[src/rtl/rd_responder.sv]
// rd_responder: target-side read responder.
// Accepts a read request (start address + burst length), fetches each word
// from a fixed-latency synchronous memory one at a time, and returns the words
// on a valid/ready response channel with the final word flagged by rsp_last.
// Every output is driven straight from a register.

module rd_responder #(
    parameter int AW      = 8,
    parameter int DW      = 16,
    parameter int LW      = 4,
    parameter int MEM_LAT = 2
) (
    input  logic          clk,
    input  logic          rst_n,
    input  logic          rd,
    input  logic [AW-1:0] rd_addr,
    input  logic [LW-1:0] rd_len,
    output logic          rd_ack,
    output logic          busy,
    output logic          mem_en,
    output logic [AW-1:0] mem_addr,
    input  logic [DW-1:0] mem_rdata,
    output logic          rsp_valid,
    output logic [DW-1:0] rsp_data,
    output logic          rsp_last,
    input  logic          rsp_ready
);

    // Latency counter needs at least one bit even when MEM_LAT is 1.
    localparam int CW = (MEM_LAT > 1) ? $clog2(MEM_LAT) : 1;

    typedef enum logic [1:0] {
        IDLE  = 2'd0,
        FETCH = 2'd1,
        WAIT  = 2'd2,
        RESP  = 2'd3
    } state_t;

    state_t        state_q, state_d;
    logic [AW-1:0] addr_q, addr_d;
    logic [LW-1:0] remain_q, remain_d;
    logic [CW-1:0] lat_q, lat_d;

    logic          rd_ack_d;
    logic          busy_d;
    logic          mem_en_d;
    logic [AW-1:0] mem_addr_d;
    logic          rsp_valid_d;
    logic [DW-1:0] rsp_data_d;
    logic          rsp_last_d;

    // State, counters and registered outputs; reset aborts any burst in flight.
    always_ff @(posedge clk or negedge rst_n) begin
        if (!rst_n) begin
            state_q   <= IDLE;
            addr_q    <= '0;
            remain_q  <= '0;
            lat_q     <= '0;
            rd_ack    <= 1'b0;
            busy      <= 1'b0;
            mem_en    <= 1'b0;
            mem_addr  <= '0;
            rsp_valid <= 1'b0;
            rsp_data  <= '0;
            rsp_last  <= '0;
        end else begin
            state_q   <= state_d;
            addr_q    <= addr_d;
            remain_q  <= remain_d;
            lat_q     <= lat_d;
            rd_ack    <= rd_ack_d;
            busy      <= busy_d;
            mem_en    <= mem_en_d;
            mem_addr  <= mem_addr_d;
            rsp_valid <= rsp_valid_d;
            rsp_data  <= rsp_data_d;
            rsp_last  <= rsp_last_d;
        end
    end

    // Next state plus next output values; outputs are set one cycle early so they land registered.
    always_comb begin
        state_d     = state_q;
        addr_d      = addr_q;
        remain_d    = remain_q;
        lat_d       = lat_q;
        rd_ack_d    = 1'b0;
        busy_d      = busy;
        mem_en_d    = 1'b0;
        mem_addr_d  = mem_addr;
        rsp_valid_d = rsp_valid;
        rsp_data_d  = rsp_data;
        rsp_last_d  = rsp_last;

        case (state_q)
            IDLE: begin
                busy_d      = 1'b0;
                rsp_valid_d = 1'b0;
                rsp_last_d  = 1'b0;
                if (rd) begin
                    addr_d     = rd_addr;
                    remain_d   = rd_len;
                    rd_ack_d   = 1'b1;
                    busy_d     = 1'b1;
                    mem_en_d   = 1'b1;
                    mem_addr_d = rd_addr;
                    state_d    = FETCH;
                end
            end

            FETCH: begin
                lat_d   = CW'(MEM_LAT - 1);
                state_d = WAIT;
            end

            WAIT: begin
                if (lat_q == '0) begin
                    rsp_data_d  = mem_rdata;
                    rsp_valid_d = 1'b1;
                    rsp_last_d  = (remain_q == '0);
                    state_d     = RESP;
                end else begin
                    lat_d = lat_q - CW'(1);
                end
            end

            RESP: begin
                if (rsp_ready) begin
                    rsp_valid_d = 1'b0;
                    rsp_last_d  = 1'b0;
                    if (remain_q == '0) begin
                        busy_d  = 1'b0;
                        state_d = IDLE;
                    end else begin
                        remain_d   = remain_q - LW'(1);
                        addr_d     = addr_q + AW'(1);
                        mem_en_d   = 1'b1;
                        mem_addr_d = addr_q + AW'(1);
                        state_d    = FETCH;
                    end
                end
            end

            default: begin
                state_d     = IDLE;
                busy_d      = 1'b0;
                rsp_valid_d = 1'b0;
                rsp_last_d  = 1'b0;
            end
        endcase
    end

endmodule

[config.mk]
export PLATFORM = asap7
export DESIGN_NAME = rd_responder
export DESIGN_NICKNAME = d
export VERILOG_FILES = /design/src/rtl/rd_responder.sv
export SDC_FILE = /design/constraint.sdc
export NUM_CORES = 1
export LEC_CHECK = 0
export BUFFER_PORTS_ARGS = -buffer_cell BUFx2_ASAP7_75t_R
export CAP_MARGIN = 20
export CORE_AREA = 1 1 9.4 9.6
export CORNER = WC
export CTS_CLUSTER_DIAMETER = 5
export DETAILED_ROUTE_END_ITERATION = 10
export DIE_AREA = 0 0 10.4 10.6
export PLACE_DENSITY = 0.64
export SLEW_MARGIN = 20
export SYNTH_ARGS = -nofsm -noshare
export SYNTH_HDL_FRONTEND = slang
export SYNTH_SLANG_ARGS = --single-unit
[constraint.sdc]
# times in ps, capacitances in fF
create_clock -name clk -period 410 [get_ports clk]
set_input_delay 61.5 -clock clk [delete_from_list [all_inputs] [get_ports clk]]
set_output_delay 61.5 -clock clk [all_outputs]
set_load 2 [all_outputs]
[asap7_excerpts/config.mk]
# From asap7/config.mk (excerpt)
# A value set with ?= is a default, which the design's own settings replace.
export DONT_USE_CELLS          = *x1p*_ASAP7* *xp*_ASAP7*
export DONT_USE_CELLS          += SDF* ICG*
export IO_PLACER_H             ?= M4
export IO_PLACER_V             ?= M5
export PLACE_DENSITY ?= 0.60
export MIN_ROUTING_LAYER       ?= M2
export MIN_CLK_ROUTING_LAYER   ?= M4
export MAX_ROUTING_LAYER       ?= M7
[asap7_excerpts/tech.lef]
# From asap7/lef/asap7_tech_1x_201209.lef (excerpt)
LAYER M1
  TYPE ROUTING ;
  DIRECTION VERTICAL ;
  PITCH 0.036 ;
  WIDTH 0.018 ;
END M1
LAYER M2
  TYPE ROUTING ;
  DIRECTION HORIZONTAL ;
  WIDTH 0.018 ;
  PITCH 0.045 0.036 ;
END M2
LAYER M3
  TYPE ROUTING ;
  DIRECTION VERTICAL ;
  PITCH 0.036 ;
  WIDTH 0.018 ;
END M3
LAYER M4
  TYPE ROUTING ;
  DIRECTION HORIZONTAL ;
  PITCH 0.048 ;
  WIDTH 0.024 ;
END M4
LAYER M5
  TYPE ROUTING ;
  DIRECTION VERTICAL ;
  PITCH 0.048 ;
  WIDTH 0.024 ;
END M5
LAYER M6
  TYPE ROUTING ;
  DIRECTION HORIZONTAL ;
  PITCH 0.064 ;
  WIDTH 0.032 ;
END M6
LAYER M7
  TYPE ROUTING ;
  DIRECTION VERTICAL ;
  PITCH 0.064 ;
  WIDTH 0.032 ;
  TYPE ROUTING ;
  DIRECTION VERTICAL ;
END M7
# From asap7/lef/asap7sc7p5t_28_R_1x_220121a.lef (excerpt)
SITE asap7sc7p5t
  CLASS CORE ;
  SIZE 0.054 BY 0.270 ;
END asap7sc7p5t
[asap7_excerpts/setRC.tcl]
# From asap7/setRC.tcl (excerpt)
# Resistance in kohm and capacitance in fF, per um of wire. Final timing uses extracted values instead.
set_layer_rc -layer M2 -resistance 4.62311E-02 -capacitance 1.84542E-01
set_layer_rc -layer M3 -resistance 3.63251E-02 -capacitance 1.53955E-01
set_layer_rc -layer M4 -resistance 2.03083E-02 -capacitance 1.89434E-01
set_layer_rc -layer M5 -resistance 1.93005E-02 -capacitance 1.71593E-01
set_layer_rc -layer M6 -resistance 1.18619E-02 -capacitance 1.76146E-01
set_layer_rc -layer M7 -resistance 1.25311E-02 -capacitance 1.47030E-01
set_wire_rc -signal -resistance 3.23151E-02 -capacitance 1.73323E-01
set_wire_rc -clock -resistance 5.13971E-02 -capacitance 1.44549E-01
[asap7_excerpts/cells.lib]
/* Excerpt of the cell library that the flow read, with its values unchanged. It holds, for a
   selection of cell families, the type with the most total area after synthesis. Some cells of the
   worst setup path after layout are included. Delay tables are given for some arcs of that path.
   Further tables are examples, with their first few index points only. Units and nominal
   conditions, the same in each file, are given once. Other cells, attributes and tables are
   omitted. */
/* asap7/lib/NLDM/asap7sc7p5t_AO_RVT_SS_nldm_211120.lib.gz */
library (asap7sc7p5t_AO_RVT_SS_nldm_211120) {
  delay_model : table_lookup;
  capacitive_load_unit (1,ff);
  leakage_power_unit : "1pW";
  time_unit : "1ps";
  voltage_unit : "1V";
  nom_temperature : 100;
  nom_voltage : 0.63;
  operating_conditions (PVT_0P63V_100C) {
    process : 1;
    temperature : 100;
    voltage : 0.63;
  }
  cell (AO21x1_ASAP7_75t_R) {
    area : 0.08748;
    leakage_power () {
      value : 1595.57;
    }
    pin (Y) {
      direction : output;
      function : "(A1 * A2) + (B)";
    }
    pin (A1) {
      direction : input;
      capacitance : 0.514506;
    }
    pin (A2) {
      direction : input;
      capacitance : 0.528252;
    }
    pin (B) {
      direction : input;
      capacitance : 0.529141;
    }
  }
}
/* asap7/lib/NLDM/asap7sc7p5t_INVBUF_RVT_SS_nldm_220122.lib.gz */
library (asap7sc7p5t_INVBUF_RVT_SS_nldm_211120) {
  lu_table_template (delay_template_7x7_x1) {
    variable_1 : input_net_transition;
    variable_2 : total_output_net_capacitance;
  }
  cell (BUFx3_ASAP7_75t_R) {
    area : 0.08748;
    pin (Y) {
      direction : output;
      function : "A";
      timing () {
        related_pin : "A";
        timing_sense : positive_unate;
        timing_type : combinational;
        cell_rise (delay_template_7x7_x1) {
          index_1 ("5, 10, 20, 40, 80, 160, 320");
          index_2 ("1.44, 2.88, 5.76, 11.52, 23.04, 46.08, 92.16");
          values ( \
            "21.6123, 25.3873, 32.0785, 44.7256, 69.5331, 118.873, 217.384", \
            "23.3848, 27.1437, 33.8478, 46.5008, 71.3093, 120.657, 219.173", \
            "27.1431, 30.8771, 37.5719, 50.2205, 75.0318, 124.384, 222.905", \
            "33.8486, 37.6256, 44.2903, 56.9299, 81.7746, 131.14, 229.669", \
            "43.5504, 47.4832, 54.324, 67.0602, 91.8163, 141.166, 239.709", \
            "57.0291, 61.3566, 68.4197, 81.1013, 105.991, 155.123, 253.688", \
            "75.1665, 80.082, 87.7301, 100.672, 125.284, 174.562, 273.628" \
          );
        }
      }
    }
    pin (A) {
      direction : input;
      capacitance : 0.587707;
    }
  }
  cell (INVx1_ASAP7_75t_R) {
    area : 0.04374;
    leakage_power () {
      value : 707.158;
    }
    pin (Y) {
      direction : output;
      function : "!A";
      timing () {
        related_pin : "A";
        timing_sense : negative_unate;
        timing_type : combinational;
        cell_rise (delay_template_7x7_x1) {
          index_1 ("5, 10, 20, 40, 80, 160, 320");
          index_2 ("0.72, 1.44, 2.88, 5.76, 11.52, 23.04, 46.08");
          values ( \
            "9.93603, 14.6233, 23.8787, 42.3144, 79.1168, 152.711, 299.817", \
            "11.7055, 16.4251, 25.6911, 44.1006, 80.8881, 154.471, 301.598", \
            "15.21, 20.0288, 29.3156, 47.7034, 84.4857, 158.116, 305.027", \
            "20.1677, 26.8262, 36.9058, 55.3468, 92.0173, 165.379, 312.396", \
            "26.7299, 36.0015, 49.924, 70.5385, 107.323, 180.453, 327.172", \
            "35.0102, 47.861, 67.3146, 96.2208, 137.845, 211.234, 357.597", \
            "45.5214, 63.2034, 89.6068, 130.32, 188.379, 272.288, 419.513" \
          );
        }
      }
    }
    pin (A) {
      direction : input;
      capacitance : 0.578766;
    }
  }
}
/* asap7/lib/NLDM/asap7sc7p5t_OA_RVT_SS_nldm_211120.lib.gz */
library (asap7sc7p5t_OA_RVT_SS_nldm_211120) {
  cell (OAI21x1_ASAP7_75t_R) {
    area : 0.11664;
    leakage_power () {
      value : 1909.21;
    }
    pin (Y) {
      direction : output;
      function : "(!A1 * !A2) + (!B)";
    }
    pin (A1) {
      direction : input;
      capacitance : 1.02824;
    }
    pin (A2) {
      direction : input;
      capacitance : 0.874367;
    }
    pin (B) {
      direction : input;
      capacitance : 1.16756;
    }
  }
}
/* asap7/lib/NLDM/asap7sc7p5t_SEQ_RVT_SS_nldm_220123.lib */
library (asap7sc7p5t_SEQ_RVT_SS_nldm_220123) {
  power_lut_template (passive_power_template_7x1) {
    variable_1 : input_transition_time;
  }
  cell (DFFASRHQNx1_ASAP7_75t_R) {
    area : 0.37908;
    leakage_power () {
      value : 4004.39;
    }
    pin (QN) {
      direction : output;
      function : "IQN";
    }
    pin (CLK) {
      direction : input;
      capacitance : 0.433982;
      internal_power () {
        when : "(!D * !RESETN * !SETN * !QN)";
        rise_power (passive_power_template_7x1) {
          index_1 ("5, 10");
          values ( \
            "0.212268, 0.210696" \
          );
        }
      }
    }
    pin (D) {
      direction : input;
      capacitance : 0.527811;
    }
    pin (RESETN) {
      direction : input;
      capacitance : 0.704025;
    }
    pin (SETN) {
      direction : input;
      capacitance : 1.02641;
    }
    ff (IQN,IQNN) {
      clear : "!SETN";
      clocked_on : "CLK";
      next_state : "!D";
      preset : "!RESETN";
    }
  }
}
/* asap7/lib/NLDM/asap7sc7p5t_SIMPLE_RVT_SS_nldm_211120.lib.gz */
library (asap7sc7p5t_SIMPLE_RVT_SS_nldm_211120) {
  cell (AND2x2_ASAP7_75t_R) {
    area : 0.08748;
    leakage_power () {
      value : 2258.46;
    }
    pin (Y) {
      direction : output;
      function : "(A * B)";
    }
    pin (A) {
      direction : input;
      capacitance : 0.447496;
    }
    pin (B) {
      direction : input;
      capacitance : 0.490388;
    }
  }
}
* Use of the excerpt's cells after synthesis
Cells by type:
- DFFASRHQNx1 | count 36, area of all instances 13.647 sq um
- AO21x1 | count 29, area of all instances 2.537 sq um
- INVx1 | count 38, area of all instances 1.662 sq um
- AND2x2 | count 15, area of all instances 1.312 sq um
- OAI21x1 | count 10, area of all instances 1.166 sq um
- types not in the excerpt (26) | count 61, area of all instances 6.721 sq um
- total | count 189, area of all instances 27.046 sq um

* Slew, load and delay along the final worst setup path
Loads are pin plus wire capacitance. Wire resistance can move a delay away from a plain table lookup.
Start of the path: kind register to register, clock arrival at the launching flip-flop 75.3 ps
Arcs:
- DFFASRHQNx1 | pins CLK -> QN, edges rise -> fall, wire delay to the input 0.0 ps, slew at the input 48.0 ps, fanout 5, output load 3.81 fF, arc delay 125.1 ps
- BUFx2 | pins A -> Y, edges fall -> fall, wire delay to the input 0.2 ps, slew at the input 70.7 ps, fanout 4, output load 3.01 fF, arc delay 53.7 ps
- INVx1 | pins A -> Y, edges fall -> rise, wire delay to the input 0.4 ps, slew at the input 24.7 ps, fanout 2, output load 1.21 fF, arc delay 19.9 ps
- AND3x1 | pins B -> Y, edges rise -> rise, wire delay to the input 0.1 ps, slew at the input 24.3 ps, fanout 2, output load 1.16 fF, arc delay 41.9 ps
- BUFx3 | pins A -> Y, edges rise -> rise, wire delay to the input 0.1 ps, slew at the input 26.8 ps, fanout 16, output load 10.03 fF, arc delay 48.3 ps
- AND2x2 | pins B -> Y, edges rise -> rise, wire delay to the input 2.0 ps, slew at the input 56.6 ps, fanout 1, output load 0.74 fF, arc delay 40.2 ps
- AO21x1 | pins B -> Y, edges rise -> rise, wire delay to the input 0.1 ps, slew at the input 14.8 ps, fanout 1, output load 0.81 fF, arc delay 23.8 ps
End of the path: arrival 431.0 ps, required time 459.7 ps, setup slack 28.7 ps

==> reports/metrics.cfg <==
[route]
top_layer=M5
first_iter_violations=35
wl_per_cell_um=1.48
routed-wl-m4_um=59
drc=0
first_pass_iters=2
m3RoutedLength_um=240
wl_m2_um=214
ant_nets=0
wirelength_um=536
viasPerCell=5.68
vias=2055

[placed_design]
dp_hpwl_um=410
port_buffers=60
gp_congestion=0.526

[synth]
ys_ff_latch=36
yosysWarnings=1
syn_avg_cell_area_um2=0.143
yosysTopAreaCell=DFFASRHQNx1
synth_top_area_share_pct=50.5
syn_inst=189
ys_seq_area_share_pct=50.5
synth_area_leaders=DFFASRHQNx1 50%, AO21x1 9.4%, INVx1 6.1%
ys_types=31
netlist_area_um2=27.0

[flow_run]
max_cap_viol_count=0

[floorplanning]
die-area_um2=110
num_rows=31
die_w_um=10.4
initial_core_util_pct=38.6
die_h_um=10.6
core-area_um2=70.1
io_pins=61

[final_layout]
drive_above_1_share_pct=40.3
nFillCells=417
final_cell_mix=79 x BUFx2, 38 x INVx1, 36 x DFFASRHQNx1, 36 x TIEHIx1, 29 x AO21x1
area_growth_pct=33.4
layout_commonest_cell=BUFx2
nets=332
antenna_cells=0

[setup_path]
cp.required_ps=460
critPathTopFamily=flip-flops
path_cells=BUFx2 -> INVx1 -> AND3x1 -> BUFx3 -> AND2x2 -> AO21x1
crit_arrival_ps=431
cp_max_fo=16
critical_path_class=flip-flop to flip-flop
end_kind=flip-flop
slowest_delay_ps=125
startpoint=state_q[1]
crit_buf_inv=3
worstReg2RegStart=state_q[1]
start_kind=flip-flop
cp_slowest_cell=DFFASRHQNx1

[clocking]
clock_latency_ps=76
cts-htree-levels=2
cts.path.max_buffers=2
cts-root-buf=BUFx2
cts.clk_slew.worst_paths_ps=48
numCtsBuffers=5
cts.sinks=36
cts_tree=built

[power_and_ir_drop]
power_frac_seq_pct=34.0
p_per_area_nw_per_um2=13000
leakage_uw=0.331
intPower_uw=285
switching_share_pct=39.1
peakVddDrop_mv=2.95
total_switching_power_uw=183
clkPwrFrac_pct=10.1
pwr-share-comb_pct=55.8

[timing]
slew_violations=0
finClkSkew_ps=6.96
setup_tns_ps=0
fin_crit_ps=381
holdWs_ps=4.49
slew_headroom_pct=66.1
fmax_mhz=2620
rsz0062_at_grt=false
worst_pin_slew_ps=109
hold_viol=0
setup_viol=0
fin_crit_sh_pct=93.0

[grt]
grt_pass1_vias=1957
grt_pass1_wl_um=879
overflow=0
track_usage_pct=6.17
grt_max_degree=37

[run_status]
outcome=completed

[worst_hold_path]
min_path_type=primary input to async pin

## kinds of logic after synthesis
| group | share of synthesized area (%) |
|---|---|
| simple gates | 13.7 |
| buf+inv | 10.4 |
| flops | 50.5 |
| fa+ha+maj | 0.485 |
| compound gates | 24.9 |
| other cells | 0.162 |
## registers in the layout, indices dropped and copies added (netlist names)
| register | count |
|---|---|
| busy | 1 |
| remain_q | 4 |
| lat_q | 1 |
| state_q | 2 |
| rsp_last | 1 |
| rd_ack | 1 |
| mem_en | 1 |
| rsp_valid | 1 |
| rsp_data | 16 |
| addr_q | 8 |
## timing repair
action / CTS / global route
setup buffers: 0 / 0
hold buffers: 0 / 1
gates resized for setup: 0 / 0
endpoints found under the hold margin: 0 / 10
## synthesized netlist by cell type
library cell and number:
AOI21x1 2, AO32x1 1, INVx1 38, OR5x1 1, OA31x2 1, OA21x2 8, NAND2x1 4, TIEHIx1 1
OAI21x1 10, AOI22x1 7, DFFASRHQNx1 36, NAND3x1 1, BUFx4f 1, OR2x2 5, OR3x1 6, AND2x2 15
AND4x1 1, BUFx6f 4, AND3x1 2, OR5x2 1, MAJx2 1, INVx3 1, OR4x1 1, OA22x2 1
BUFx2 5, OR4x2 1, AOI211x1 1, AO21x1 29, AO22x2 1, NOR2x1 2, OAI22x1 1
## worst paths after layout
kind	endpoint	depth (start not counted)	slack (ps)
setup / recovery	rsp_data[13]	6	29
hold / removal	rsp_data[6]	2	4
setup reg to reg	rsp_data[13]	6	29
hold reg to reg	rsp_valid	1	85
max in group asynchronous	addr_q[1]	3	310
min in group clk	remain_q[2]	3	10
## per-stage QoR
stage	std cells	power, uW	setup slack [ps]	util (%)	area [um2]
4_1_cts	359	472	28.4	50.9	35.6
3_5_place_dp	352	425	35.7	49.9	34.9
5_1_grt	362	490	10.8	51.5	36.1
2_1_floorplan	224	364	47.7	-	28.6
6_report	362	469	28.7	51.5	36.1
3_3_place_gp	352	423	40.4	49.9	34.9
## layer usage
layer	track usage, %	vias to the layer above
M1	-	799
M2	13.5	1112
M3	11.7	121
M4	3.05	23
M5	2.04	0
M6	0	0
M7	0	-
## area by class of cell
type | instances | area [um2] | area share, %
well taps | 62 | 1.81 | 5.01
inverters | 39 | 1.74 | 4.81
repair buffers | 79 | 6.04 | 16.7
clock buffers | 7 | 0.714 | 1.98
flip-flops and latches | 36 | 13.6 | 37.8
multi-input cells | 103 | 10.6 | 29.3
tie cells | 36 | 1.57 | 4.37
## worst reg2reg max path, delay by kind of cell (launching register included)
kind	cells	stage delay, ps
compound gates	1	24
flops	1	125
simple gates	2	84
buf+inv	3	122
## power groups by stage
stage / Combinational (uW) / Sequential, uW / Clock, uW
after floorplan: 200 / 164 / 0
after global placement: 261 / 162 / 0
after detailed placement: 263 / 162 / 0
after CTS: 263 / 160 / 48.4
after global routing: 277 / 162 / 51.1
final: 262 / 159 / 47.4
Power figures use the tool's default switching activity.
